$ cat config.mk
export PLATFORM = ihp-sg13g2
export DESIGN_NAME = i2s_capture_ctrl_flat
export DESIGN_NICKNAME = d
export VERILOG_FILES = /design/src/rtl/i2s_capture_ctrl_if.sv /design/src/rtl/i2s_capture_ctrl.sv /design/src/flat_wrapper.sv
export SDC_FILE = /design/constraint.sdc
export NUM_CORES = 1
export LEC_CHECK = 0
export BUFFER_PORTS_ARGS = -buffer_cell sg13g2_buf_1
export CORE_AREA = 25 25 127 206
export DETAILED_ROUTE_END_ITERATION = 8
export DIE_AREA = 0 0 152 231
export MAX_ROUTING_LAYER = Metal4
export SYNTH_ARGS = -nofsm -noshare
export SYNTH_HDL_FRONTEND = slang
export SYNTH_SLANG_ARGS = --single-unit
$ cat constraint.sdc
create_clock -name i2s_clk -period 1.15 [get_ports i2s_clk]
set_clock_uncertainty 0.1 [all_clocks]
set_input_delay 0.23 -clock i2s_clk [delete_from_list [all_inputs] [get_ports i2s_clk]]
set_output_delay 0.23 -clock i2s_clk [all_outputs]
set_load 0.1 [all_outputs]
$ cat src/rtl/i2s_capture_ctrl_if.sv
// Stereo sample delivery channel between the I2S capture controller and the
// downstream audio FIFO/DSP: one frame per valid&&ready transfer.
interface i2s_capture_ctrl_if #(
    parameter int unsigned DATA_W = 24
);
    logic [2*DATA_W-1:0] sample_data;
    logic                sample_valid;
    logic                sample_ready;

    modport master (
        output sample_data,
        output sample_valid,
        input  sample_ready
    );

    modport slave (
        input  sample_data,
        input  sample_valid,
        output sample_ready
    );
endinterface

$ cat src/rtl/i2s_capture_ctrl.sv
// I2S microphone capture sequencer: ws generation, bit-slot counting, L/R shift-in
// and frame delivery on valid/ready. Macro I2S_CAPTURE_STATS_EN adds frame/drop counters.
module i2s_capture_ctrl #(
    parameter int unsigned DATA_W = 24,
    parameter int unsigned SLOT_W = 32
) (
    input  logic               i2s_clk,
    input  logic               reset_n,
    input  logic               enable,
    input  logic               sd_in,
    output logic               ws_out,
    i2s_capture_ctrl_if.master sample_if,
    output logic               overflow,
    input  logic               clear_ovf,
`ifdef I2S_CAPTURE_STATS_EN
    output logic [15:0]        frame_cnt,
    output logic [7:0]         ovf_cnt,
`endif
    output logic               busy
);

    localparam int unsigned FRAME_W = 2 * SLOT_W;
    localparam int unsigned CTR_W   = $clog2(FRAME_W);

    localparam logic [CTR_W-1:0] CTR_ONE   = CTR_W'(1);
    localparam logic [CTR_W-1:0] CTR_LAST  = CTR_W'(FRAME_W - 1);
    localparam logic [CTR_W-1:0] WS_START  = CTR_W'(SLOT_W);
    localparam logic [CTR_W-1:0] L_FIRST   = CTR_W'(1);
    localparam logic [CTR_W-1:0] L_LAST    = CTR_W'(DATA_W);
    localparam logic [CTR_W-1:0] R_FIRST   = CTR_W'(SLOT_W + 1);
    localparam logic [CTR_W-1:0] R_PENULT  = CTR_W'(SLOT_W + DATA_W - 1);
    localparam logic [CTR_W-1:0] R_LAST    = CTR_W'(SLOT_W + DATA_W);

    typedef enum logic [1:0] {
        ST_IDLE,
        ST_ARM,
        ST_RUN,
        ST_STOP
    } state_t;

    state_t              state_q,     state_d;
    logic [CTR_W-1:0]    bit_ctr_q,   bit_ctr_d;
    logic                ws_out_q,    ws_out_d;
    logic                busy_q,      busy_d;
    logic [DATA_W-1:0]   left_sr_q,   left_sr_d;
    logic [DATA_W-2:0]   right_sr_q,  right_sr_d;
    logic [2*DATA_W-1:0] data_q,      data_d;
    logic                valid_q,     valid_d;
    logic                overflow_q,  overflow_d;
`ifdef I2S_CAPTURE_STATS_EN
    logic [15:0]         frame_cnt_q, frame_cnt_d;
    logic [7:0]          ovf_cnt_q,   ovf_cnt_d;
`endif

    logic                frame_wrap;
    logic                capturing;
    logic                frame_done;
    logic                frame_load;
    logic                frame_drop;
    logic [2*DATA_W-1:0] new_frame;

    always_comb begin
        frame_wrap = (bit_ctr_q == CTR_LAST);
        capturing  = (state_q == ST_RUN) || (state_q == ST_STOP);
        frame_done = capturing && (bit_ctr_q == R_LAST);
        // The right LSB is still on sd_in at the completion edge, so it joins the frame directly.
        new_frame  = {left_sr_q, right_sr_q, sd_in};
        frame_load = frame_done && (!valid_q || sample_if.sample_ready);
        frame_drop = frame_done && valid_q && !sample_if.sample_ready;
    end

    always_comb begin
        state_d     = state_q;
        bit_ctr_d   = bit_ctr_q;
        left_sr_d   = left_sr_q;
        right_sr_d  = right_sr_q;
        data_d      = data_q;
        valid_d     = valid_q;
        overflow_d  = overflow_q;
`ifdef I2S_CAPTURE_STATS_EN
        frame_cnt_d = frame_cnt_q;
        ovf_cnt_d   = ovf_cnt_q;
`endif

        case (state_q)
            ST_IDLE: begin
                bit_ctr_d = '0;
                if (enable) begin
                    state_d = ST_ARM;
                end
            end
            ST_ARM: begin
                bit_ctr_d = frame_wrap ? '0 : bit_ctr_q + CTR_ONE;
                if (frame_wrap) begin
                    state_d = enable ? ST_RUN : ST_IDLE;
                end
            end
            ST_RUN: begin
                bit_ctr_d = frame_wrap ? '0 : bit_ctr_q + CTR_ONE;
                if (!enable) begin
                    state_d = ST_STOP;
                end
            end
            ST_STOP: begin
                bit_ctr_d = frame_wrap ? '0 : bit_ctr_q + CTR_ONE;
                if (frame_wrap) begin
                    state_d = ST_IDLE;
                end
            end
            default: begin
                state_d   = ST_IDLE;
                bit_ctr_d = '0;
            end
        endcase

        if (state_q != ST_IDLE) begin
            if ((bit_ctr_q >= L_FIRST) && (bit_ctr_q <= L_LAST)) begin
                left_sr_d = {left_sr_q[DATA_W-2:0], sd_in};
            end
            if ((bit_ctr_q >= R_FIRST) && (bit_ctr_q <= R_PENULT)) begin
                right_sr_d = {right_sr_q[DATA_W-3:0], sd_in};
            end
        end

        if (frame_load) begin
            data_d  = new_frame;
            valid_d = 1'b1;
`ifdef I2S_CAPTURE_STATS_EN
            frame_cnt_d = frame_cnt_q + 16'd1;
`endif
        end else if (valid_q && sample_if.sample_ready) begin
            valid_d = 1'b0;
        end

        if (frame_drop) begin
            overflow_d = 1'b1;
`ifdef I2S_CAPTURE_STATS_EN
            if (ovf_cnt_q != 8'hFF) begin
                ovf_cnt_d = ovf_cnt_q + 8'd1;
            end
`endif
        end else if (clear_ovf) begin
            overflow_d = 1'b0;
        end
    end

    assign ws_out_d = (bit_ctr_d >= WS_START);
    assign busy_d   = (state_d != ST_IDLE);

    always_ff @(posedge i2s_clk or negedge reset_n) begin
        if (!reset_n) begin
            state_q     <= ST_IDLE;
            bit_ctr_q   <= '0;
            ws_out_q    <= 1'b0;
            busy_q      <= 1'b0;
            left_sr_q   <= '0;
            right_sr_q  <= '0;
            data_q      <= '0;
            valid_q     <= 1'b0;
            overflow_q  <= 1'b0;
`ifdef I2S_CAPTURE_STATS_EN
            frame_cnt_q <= '0;
            ovf_cnt_q   <= '0;
`endif
        end else begin
            state_q     <= state_d;
            bit_ctr_q   <= bit_ctr_d;
            ws_out_q    <= ws_out_d;
            busy_q      <= busy_d;
            left_sr_q   <= left_sr_d;
            right_sr_q  <= right_sr_d;
            data_q      <= data_d;
            valid_q     <= valid_d;
            overflow_q  <= overflow_d;
`ifdef I2S_CAPTURE_STATS_EN
            frame_cnt_q <= frame_cnt_d;
            ovf_cnt_q   <= ovf_cnt_d;
`endif
        end
    end

    assign ws_out                 = ws_out_q;
    assign busy                   = busy_q;
    assign overflow               = overflow_q;
    assign sample_if.sample_data  = data_q;
    assign sample_if.sample_valid = valid_q;
`ifdef I2S_CAPTURE_STATS_EN
    assign frame_cnt              = frame_cnt_q;
    assign ovf_cnt                = ovf_cnt_q;
`endif

endmodule

$ cat src/flat_wrapper.sv
// flat-port wrapper written by rule: the top's interface ports become plain ports
module i2s_capture_ctrl_flat 
#(
    parameter int unsigned DATA_W = 24,
    parameter int unsigned SLOT_W = 32
)
  (i2s_clk, reset_n, enable, sd_in, ws_out, overflow, clear_ovf, busy, sample_if_sample_data, sample_if_sample_valid, sample_if_sample_ready);
  i2s_capture_ctrl_if #(.DATA_W(DATA_W)) sample_if_i ();
  input  logic i2s_clk;
  input  logic reset_n;
  input  logic enable;
  input  logic sd_in;
  output logic ws_out;
  output logic overflow;
  input  logic clear_ovf;
  output logic busy;
  output wire logic [$bits(sample_if_i.sample_data)-1:0] sample_if_sample_data;
  output wire logic [$bits(sample_if_i.sample_valid)-1:0] sample_if_sample_valid;
  input wire logic [$bits(sample_if_i.sample_ready)-1:0] sample_if_sample_ready;
  assign sample_if_sample_data = sample_if_i.sample_data;
  assign sample_if_sample_valid = sample_if_i.sample_valid;
  assign sample_if_i.sample_ready = sample_if_sample_ready;
  i2s_capture_ctrl #(.DATA_W(DATA_W), .SLOT_W(SLOT_W)) u_core (.i2s_clk(i2s_clk), .reset_n(reset_n), .enable(enable), .sd_in(sd_in), .ws_out(ws_out), .sample_if(sample_if_i), .overflow(overflow), .clear_ovf(clear_ovf), .busy(busy));
endmodule
-- Word-level counts from Yosys, hierarchy flattened
Cells that the tools add are included.
- ROM bits: 0
- flip-flop bits (word level): 107
- output and inout bits: 52
- memory bits (writable): 0
- word-level logic and storage cells: 51
- input bits: 6
- memories: 0
- latch bits: 0
- muxes and demuxes: 12
- eq/ne operators: 5
- shifts and indexed selects: 0
- $mul: 0
- divide/modulo/power cells: 0
- $lt $le $gt $ge: 5
- add/sub/neg operators: 1
- bitwise logic cells: 0
- reductions and logical operators: 19
- operator list (kind ; count):
    == test 6 bit (second input constant) ; 2
    greater-or-equal comparator 6 bit (second input constant) ; 2
    case mux 6 bit (2 select lines) ; 1
    two-way mux 2 bit ; 5
    case mux 2 bit (4 select lines) ; 1
    nonzero test 2 bit ; 4
    logical AND 1 bit ; 7
    adder 6 x 1 -> 6 bit (second input constant) ; 1
    greater-or-equal comparator 6 x 1 -> 1 bit (second input constant) ; 1
    less-or-equal comparator 6 x 5 -> 1 bit (second input constant) ; 1
    less-or-equal comparator 6 bit (second input constant) ; 1
    two-way mux 6 bit ; 1
    == test 2 bit (second input constant) ; 2
    two-way mux 1 bit ; 4
    AND reduction 2 bit ; 2
    OR reduction 3 bit ; 1
    == test 2 x 1 -> 1 bit (second input constant) ; 1
    zero test 1 bit ; 2
    zero test 2 bit ; 1
    logical OR 1 bit ; 2

-- Logic depth before layout (Yosys ltp)
Gate-level depths: netlist of run 1.
- depth after elaboration: 6
- gate-level depth with buffers: 6
- depth with buffers taken out: 4

-- Least setup slack after synthesis of run 1
OpenSTA, ideal clock, no wires.
- path kind: register to register
- start point: register u_core.bit_ctr_q[5]
- end point: register u_core.data_q[10] (netlist: u_core.sample_if.sample_data[10])
- buffers on the path: 2
- slack: -0.291 ns
- stages on the path, launching flop included: 6
- setup time: 0.126 ns
- arrival time: 1.215 ns
- required time: 0.924 ns
- cell sequence: dfrbpq_1 nand4_1 nor2b_2 buf_8 buf_8 mux2_1
- cells in the longest elaborated chain, start to end: 3
- RTL lines (what ; RTL line ; text):
    from (decl) ; i2s_capture_ctrl.sv:42 ; logic [CTR_W-1:0] bit_ctr_q, bit_ctr_d;
    from (signal assigned) ; i2s_capture_ctrl.sv:167 ; bit_ctr_q <= bit_ctr_d;
    == test 6 bit ; i2s_capture_ctrl.sv:65 ; frame_done = capturing && (bit_ctr_q == R_LAST);
    logical AND 1 bit ; i2s_capture_ctrl.sv:65 ;
    logical AND 1 bit ; i2s_capture_ctrl.sv:68 ; frame_load = frame_done && (!valid_q || sample_if.sample_ready);
    to (signal assigned) ; i2s_capture_ctrl.sv:172 ; data_q <= data_d;
    to (decl) ; i2s_capture_ctrl.sv:47 ; logic [2*DATA_W-1:0] data_q, data_d;
Every way passes these cells.
A chain may end at the register's enable or synchronous reset.

-- Final worst setup path of run 1
- start point: register u_core.bit_ctr_q[2]
- end point: register u_core.data_q[28] (netlist: u_core.sample_if.sample_data[28])
Same word-level chain as after synthesis.

==> metrics.yaml, run 1 <==
setup_path:
  slowest_stage: "dfrbpq_1"
  path_delay_family: "simple AND/OR/NAND/NOR gates"
  crit_chain: "nor3_2, nand4_1, nor2b_2, buf_2, buf_8, mux2_1"
  critPathMaxStageDelay_ns: 0.18
  crit_type: "reg -> reg"
  end_kind: "flop"
  crit_buf_inv: 2
  critPathLaunchType: "flop"
  required_ns: 1.23
  critPathArrivalTime_ns: 1.26
  path_max_fanout: 8
synthesis:
  netlist.area_leader.share_pct: 69.7
  yosysMostFrequentCell: "dfrbpq_1"
  yosysWarnings: 1
  syn-instance-count: 250
  synth-seq-area-share_pct: 69.7
  synth.distinct_cells: 22
  synth.area.top_cells: "dfrbpq_1 70%, mux2_1 23%, buf_8 0.95%, nor2_1 0.78%, buf_2 0.73%"
  synth_nets: 256
  synth.cell_area_um2: 7450
  syn_area_per_cell_um2: 29.8
  synth_common_cells: "106 x dfrbpq_1, 96 x mux2_1, 8 x nor2_1"
  postSynth.topFlopCell: "dfrbpq_1"
  ys_ff_latch: 106
  synth_top_area_cell: "dfrbpq_1"
sta:
  finalCritPeriodShare_pct: 103
  maxSlewHeadroom_pct: 90.3
  final_max_slew_viol_count: 0
  finalHoldViolCount: 0
  fin_crit_ns: 1.18
  fmax_mhz: 845
  worstMarginPinSlew_ns: 0.244
  setup-violations-final: 47
  drv_fanout: 1
  rsz0062_at_grt: "true"
  worst_slack_ns: -0.0331
routing:
  postRouteAntennaNets: 0
  firstDrtPassIters: 4
  drt-initial-drc-count: 74
  wl_per_cell_um: 30.5
  routed_wirelength_um: 11800
  wl_metal3_um: 4900
  wl_metal4_um: 50
  via_per_inst: 5.88
  wl_metal2_um: 6890
  top_layer_used: "Metal4"
  routed-via-count: 2282
  drc: 0
floorplanning:
  coreArea_um2: 18000
  die_h_um: 231
  rows: 47
  ios: 58
  die_w_um: 152
  initial_utilization_pct: 41.4
  dieArea_um2: 35100
  nWellTaps: 0
clock_network:
  clkSinkCount: 106
  clock_path_buffers: 2
  clk_pin_slew_worst_paths_ns: 0.03
  htree_levels: 4
  root_buffer: "buf_8"
  clk_latency_ns: 0.30
  cts_buffers: 17
  cts-hold-fix-buffers: 0
  cts_tree: "built"
place:
  placedCellCount: 347
  place_ws_ns: -0.0522
  port_buffers: 57
  dpl.hpwl_um: 8710
  place.gp.congestion: 0.606
finish:
  layout.nets: 381
  area_growth_syn_to_layout_pct: 28.8
  antenna_cells: 0
  final_cells: 388
  drive_above_1_share_pct: 29.1
  utilization_pct: 53.3
grt:
  grt_pass1_wl_um: 18200
  grt_max_degree: 17
  grt_antenna_before_repair: 0
  grt-ovfl-total: 0
  grt_usage_pct: 6.56
  grt_pass1_vias: 2567
power_and_ir_drop:
  power_density_nw_per_um2: 876
  leakagePower_nw: 606
  ir_worst_vdd_uv: 6550
job:
  cap_violations: 0
worst_hold_path:
  hold_path.class: "in -> reg"
outcome:
  violations: "fanout limit, setup timing"
  outcome: "finished with violations"
[registers in the layout, summed over array words and instances (netlist names)]
name,cells
u_core.sample_if.sample_data,48
u_core.left_sr_q,24
u_core.right_sr_q,23
u_core.bit_ctr_q,6
u_core.state_q,2
u_core.busy,1
u_core.overflow,1
u_core.sample_if.sample_valid,1
[cells in the final DEF, fill, tap and decap left out, drive strengths merged]
| master | synthesis | routed |
|---|---|---|
| nand2 | 3 | 3 |
| nor3 | 1 | 1 |
| nand4 | 2 | 2 |
| xnor2 | 3 | 3 |
| nand3b | 1 | 1 |
| o21ai | 2 | 2 |
| mux2 | 96 | 96 |
| a21oi | 2 | 2 |
| nor2 | 9 | 9 |
| and2 | 1 | 1 |
| nand2b | 4 | 4 |
| inv | 1 | 7 |
| and3 | 2 | 2 |
| xor2 | 3 | 3 |
| dfrbpq | 106 | 106 |
| buf | 11 | 143 |
| nor2b | 2 | 2 |
| nand3 | 1 | 1 |
[final cells by class]
| type | instances | area [µm²] |
|---|---|---|
| fillers | 939 | 8400 |
| flip-flops and latches | 106 | 5200 |
| multi-input cells | 132 | 2120 |
| repair buffers | 117 | 1420 |
| clock buffers | 26 | 815 |
| clock inverters | 6 | 32.7 |
| inverters | 1 | 5.44 |
[logic make-up after synthesis]
kind of cell | count (synthesis) | share of synthesized area [%]
DFF | 106 | 69.7
xor gates and xnor gates | 6 | 1.17
and+or+nand+nor | 26 | 3.27
muxes | 96 | 23.4
AOI/OAI and AO/OA | 4 | 0.487
buffers and inverters | 12 | 1.95
[path summary, 6_finish.rpt]
check                      cells after the start                start  slack, ns                               end
min reg2reg                                    2      u_core.overflow       0.21                   u_core.overflow
min                                            3            clear_ovf       0.03                   u_core.overflow
max reg2reg                                    6  u_core.bit_ctr_q[2]      -0.03  u_core.sample_if.sample_data[28]
max                                            6  u_core.bit_ctr_q[2]      -0.03  u_core.sample_if.sample_data[28]
min in group asynchronous                      2              reset_n       0.24             u_core.right_sr_q[12]
max in group asynchronous                      3              reset_n       0.41   u_core.sample_if.sample_data[7]
[worst reg2reg max path, stage delays in order (launching register included)]
cell      delay (ns)
dfrbpq_1        0.18
nor3_2          0.11
nand4_1         0.17
nor2b_2         0.14
buf_2           0.12
buf_8           0.08
mux2_1          0.17
[stage by stage]
| stage | power [mW] | cell area (µm²) | TNS (ns) | hold slack, ns |
|---|---|---|---|---|
| 2_1_floorplan | 5.10 | 7490 | -3.33 | 0.186 |
| 3_3_place_gp | 5.19 | 8440 | -0.794 | 0.183 |
| 4_1_cts | 8.45 | 9430 | -0.364 | 0.0138 |
| 6_report | 8.40 | 9590 | -0.927 | 0.0310 |
| 5_1_grt | 8.60 | 9590 | -4.98 | 0.0190 |
| 3_5_place_dp | 5.20 | 8440 | -2.05 | 0.201 |
[metal layers]
layer | vias to the layer above | track usage [%]
Metal1 | 1231 | -
Metal2 | 1039 | 12.7
Metal3 | 12 | 6.88
Metal4 | 0 | 0
Metal5 | - | -
[power breakdown]
group / switching (mW) / internal, mW
logic: 0.0683 / 0.0598
clock network: 1.06 / 2.19
registers: 0.0363 / 4.99
[repair_timing]
action	in CTS	in global routing
setup endpoints to repair	90	93
pin swaps	3	4
gates resized for setup	11	17
setup buffers	5	4
No activity file was read; power rests on OpenSTA's default activity.
==> run 2: changes to the inputs <==
MAX_ROUTING_LAYER = not set   (was Metal4)
==> run 2 against run 1 <==
The flow still finishes with violations (fanout limit, setup timing). Clock power about the same. Combinational power about the same. Total power about the same. Die area unchanged. Sequential cell count unchanged. Critical endpoint unchanged. Largest power group unchanged.
==> metrics.yaml, run 2 (synthesized netlist as in run 1, its figures left out) <==
setup_path:
  crit_type: "reg -> reg"
  critPathLaunchType: "flop"
  slowest_stage: "dfrbpq_1"
  path_delay_family: "simple AND/OR/NAND/NOR gates"
  r2r_start: "u_core.bit_ctr_q[2]"
  end_kind: "flop"
  crit_buf_inv: 2
  crit_start: "u_core.bit_ctr_q[2]"
  crit_chain: "nor3_2, nand4_1, nor2b_2, buf_2, buf_8, mux2_1"
  r2r_setup_slack_ns: -0.04
  reg2reg_depth: 6
  path_depth: 6
  critPathMaxStageDelay_ns: 0.18
  critPathArrivalTime_ns: 1.27
  path_max_fanout: 8
  required_ns: 1.23
finish:
  antenna_cells: 0
  area_growth_syn_to_layout_pct: 28.8
  final_common_cell: "dfrbpq_1"
  largest_reg_flops: 48
  drive_above_1_share_pct: 29.1
  fillers: 939
  layout_common_cells: "100 x dfrbpq_1, 96 x mux2_1, 57 x buf_2"
  finalInstanceArea_um2: 9590
  layout.nets: 381
grt:
  grt_max_degree: 17
  grt-ovfl-total: 0
  grt_pass1_wl_um: 18200
  grt_antenna_before_repair: 0
  grt_pass1_vias: 2545
  grt_usage_pct: 4.72
worst_hold_path:
  hold_depth: 3
  min-delay-start: "clear_ovf"
  hold_path.class: "in -> reg"
routing:
  firstDrtPassIters: 4
  drt-initial-drc-count: 87
  routed-via-count: 2263
  drc: 0
  routed_wirelength_um: 11900
  wl_metal3_um: 4860
  postRouteAntennaNets: 0
  wl_metal2_um: 6950
  wl_metal4_um: 55
  wl_per_cell_um: 30.6
  via_per_inst: 5.83
sta:
  fin_crit_ns: 1.19
  fmax_mhz: 839
  rsz0062_at_grt: "true"
  final_max_slew_viol_count: 0
  worst_slack_ns: -0.0412
  drv_fanout: 1
  setup-violations-final: 47
  finalHoldViolCount: 0
  worstMarginPinSlew_ns: 0.243
  finalCritPeriodShare_pct: 104
  maxSlewHeadroom_pct: 90.3
power_and_ir_drop:
  switching_power_mw: 1.17
  leakagePower_nw: 606
  internal_power_mw: 7.23
  power_density_nw_per_um2: 876
  combPwrFrac_pct: 1.5
  clockPowerShare_pct: 38.7
  ir_worst_vdd_uv: 6570
  p_seq_share_pct: 59.8
  netSwitchingFraction_pct: 13.9
place:
  dpl.hpwl_um: 8710
  place_area_um2: 8440
  place.gp.congestion: 0.492
  port_buffers: 57
  place_ws_ns: -0.0522
clock_network:
  clkSinkCount: 106
  root_buffer: "buf_8"
  htree_levels: 4
  cts_buffers: 17
  clk_pin_slew_worst_paths_ns: 0.03
  clock_path_buffers: 2
  cts-hold-fix-buffers: 0
  cts_tree: "built"
  clk_latency_ns: 0.30
outcome:
  outcome: "finished with violations"
  violations: "fanout limit, setup timing"
floorplanning:
  rows: 47
  die_w_um: 152
  initial_utilization_pct: 41.4
  coreArea_um2: 18000
  nWellTaps: 0
  ios: 58
  dieArea_um2: 35100
  die_h_um: 231
job:
  cap_violations: 0
## run 2: cell counts in the layout (fill, tap and decap cells not counted)
No cell type changed its count.
## run 2: tightest hold or removal path: stages
cell      delay, ns
buf_1          0.05
nand2b_1       0.07
o21ai_1        0.04
## run 2: worst paths after layout
| path | end |
|---|---|
| setup / recovery | u_core.sample_if.sample_data[28] |
| hold / removal | u_core.overflow |
| setup reg to reg | u_core.sample_if.sample_data[28] |
| hold reg to reg | u_core.overflow |
| max in group asynchronous | u_core.sample_if.sample_data[7] |
| min in group asynchronous | u_core.sample_if.sample_data[13] |
## run 2: cell type report
class | instances | area (µm²) | area share [%]
clock buffers | 26 | 815 | 8.49
inverters | 1 | 5.44 | 0.0568
clock inverters | 6 | 32.7 | 0.341
multi-input cells | 132 | 2120 | 22.1
flip-flops and latches | 106 | 5200 | 54.3
repair buffers | 117 | 1420 | 14.8
## run 2: metrics by stage
stage / util (%) / setup TNS (ns) / hold WS [ns] / power, mW / cells
2_1_floorplan: - / -3.33 / 0.186 / 5.10 / 250
3_3_place_gp: 46.9 / -0.794 / 0.183 / 5.19 / 347
6_report: 53.3 / -1.30 / 0.0314 / 8.41 / 388
3_5_place_dp: 46.9 / -2.05 / 0.201 / 5.20 / 347
4_1_cts: 52.4 / -0.364 / 0.0138 / 8.45 / 384
5_1_grt: 53.3 / -5.02 / 0.0216 / 8.60 / 388
## run 2: power groups by stage
stage / clock network [mW] / registers (mW) / logic (mW)
2_1_floorplan: 0 / 5.06 / 0.0387
3_3_place_gp: 0 / 5.06 / 0.127
3_5_place_dp: 0 / 5.07 / 0.130
4_1_cts: 3.30 / 5.02 / 0.131
5_1_grt: 3.43 / 5.03 / 0.141
6_report: 3.25 / 5.02 / 0.128
## run 2: metal layers
metal | global-route usage [%] | part of all wire (%) | vias to the layer above
Metal2 | 12.6 | 59 | 1024
Metal5 | 0 | 0 | -
Metal4 | 0 | 0.46 | 0
Metal1 | - | - | 1229
Metal3 | 6.91 | 41 | 10
## run 2: repair_timing
action	4_1_cts	5_1_grt
pin swaps	3	4
gates resized for setup	11	17
gates cloned	0	0
setup buffers	5	4
endpoints found under the setup margin	90	93
==> run 3: changes to the inputs <==
clock period = 1.23 ns   (was 1.15 ns; I/O delays follow)
==> run 3 against run 2 <==
The flow finishes with violations (fanout limit). Cell count down 2.1%. Combinational power down 6%. Worst setup slack better by 0.094 ns. Critical endpoint is now u_core.sample_if.sample_data[6].
==> metrics.yaml, run 3 (synthesized netlist as in run 1, its figures left out) <==
outcome:
  outcome: "finished with violations"
  violations: "fanout limit"
grt:
  grt_pass1_wl_um: 17800
  grt_antenna_before_repair: 0
  grt_max_degree: 17
  grt_pass1_vias: 2534
  grt_usage_pct: 4.65
  grt-ovfl-total: 0
routing:
  drt-initial-drc-count: 80
  routed_wirelength_um: 11200
  firstDrtPassIters: 4
  wl_per_cell_um: 29.4
  via_per_inst: 5.76
  postRouteAntennaNets: 0
  drc: 0
  routed-via-count: 2188
floorplanning:
  rows: 47
  coreArea_um2: 18000
  initial_utilization_pct: 41.4
  nWellTaps: 0
  die_w_um: 152
  dieArea_um2: 35100
  die_h_um: 231
  ios: 58
sta:
  finalCritPeriodShare_pct: 95.7
  final_max_slew_viol_count: 0
  drv_fanout: 1
  fin_crit_ns: 1.18
  maxSlewHeadroom_pct: 90.7
  worst_hold_slack_ns: 0.0398
  worstMarginPinSlew_ns: 0.232
  fmax_mhz: 850
  setup_tns_ns: 0
  setup-violations-final: 0
  worst_slack_ns: 0.0532
  finalHoldViolCount: 0
setup_path:
  slowest_stage: "dfrbpq_1"
  crit_chain: "and2_1, nand4_1, nor2b_2, buf_8, buf_2, mux2_1"
  end_kind: "flop"
  critPathArrivalTime_ns: 1.26
  crit_type: "reg -> reg"
  critPathMaxStageDelay_ns: 0.18
  required_ns: 1.32
  critPathLaunchType: "flop"
  path_max_fanout: 8
job:
  cap_violations: 0
clock_network:
  cts_tree: "built"
  cts_buffers: 17
  clock_path_buffers: 2
  clkSinkCount: 106
  htree_levels: 4
  clk_latency_ns: 0.30
  cts-hold-fix-buffers: 0
  clk_pin_slew_worst_paths_ns: 0.03
  root_buffer: "buf_8"
finish:
  area_growth_syn_to_layout_pct: 24.4
  antenna_cells: 0
  largest_reg_flops: 48
  final_common_cell: "dfrbpq_1"
  final_cells: 380
  drive_above_1_share_pct: 26.3
  layout.nets: 373
  layout_common_cells: "104 x dfrbpq_1, 96 x mux2_1, 64 x buf_2"
place:
  place_ws_ns: 0.0231
  place.gp.congestion: 0.501
  dpl.hpwl_um: 8460
  placedCellCount: 347
  port_buffers: 57
worst_hold_path:
  hold_path.class: "in -> reg"
power_and_ir_drop:
  power_density_nw_per_um2: 847
  leakagePower_nw: 620
  power.total_mw: 7.85
  ir_worst_vdd_uv: 8300
[run 3: critical path, delay by kind of cell, from the launching register on]
kind          cells  cell delay, ns
simple gates      3            0.38
flops             1            0.18
mux               1            0.16
buf+inv           2            0.23
[run 3: area by class of cell]
cell class                 instances  area (µm²)
multi-input combinational        132        2110
timing repair buffer             109        1110
sequential                       106        5200
inverter                           1        5.44
clock buffer                      26         815
clock inverter                     6        32.7
fill                             947        8730
[run 3: per-stage QoR]
stage	cell area [µm²]	util [%]
after floorplan	7450	-
after global placement	8400	46.7
after detailed placement	8400	46.7
after CTS	9250	51.4
after global routing	9270	51.5
final	9270	51.5
[run 3: power by group]
part,switching [mW],internal (mW)
registers,0.0330,4.66
clock network,0.989,2.04
logic,0.0630,0.0565
[run 3: worst paths after layout]
| check | start | slack, ns | end | depth (start not counted) |
|---|---|---|---|---|
| setup / recovery | u_core.bit_ctr_q[3] | 0.05 | u_core.sample_if.sample_data[6] | 6 |
| hold / removal | clear_ovf | 0.04 | u_core.overflow | 3 |
| setup reg to reg | u_core.bit_ctr_q[3] | 0.05 | u_core.sample_if.sample_data[6] | 6 |
| hold reg to reg | u_core.overflow | 0.20 | u_core.overflow | 2 |
| max in group asynchronous | reset_n | 0.57 | u_core.left_sr_q[18] | 4 |
| min in group asynchronous | reset_n | 0.16 | u_core.sample_if.sample_data[15] | 2 |
[run 3: metal layers]
layer | vias to the layer above | wire length, µm | GRT usage (%)
Metal1 | 1228 | - | -
Metal4 | 0 | 51 | 0
Metal3 | 9 | 4700 | 6.93
Metal5 | - | 0 | 0
Metal2 | 951 | 6410 | 12.3
[run 3: what timing repair did]
item                                    in CTS  in global routing
setup buffers                                0                  1
endpoints found under the setup margin       0                 43
gates resized for setup                      0                  5
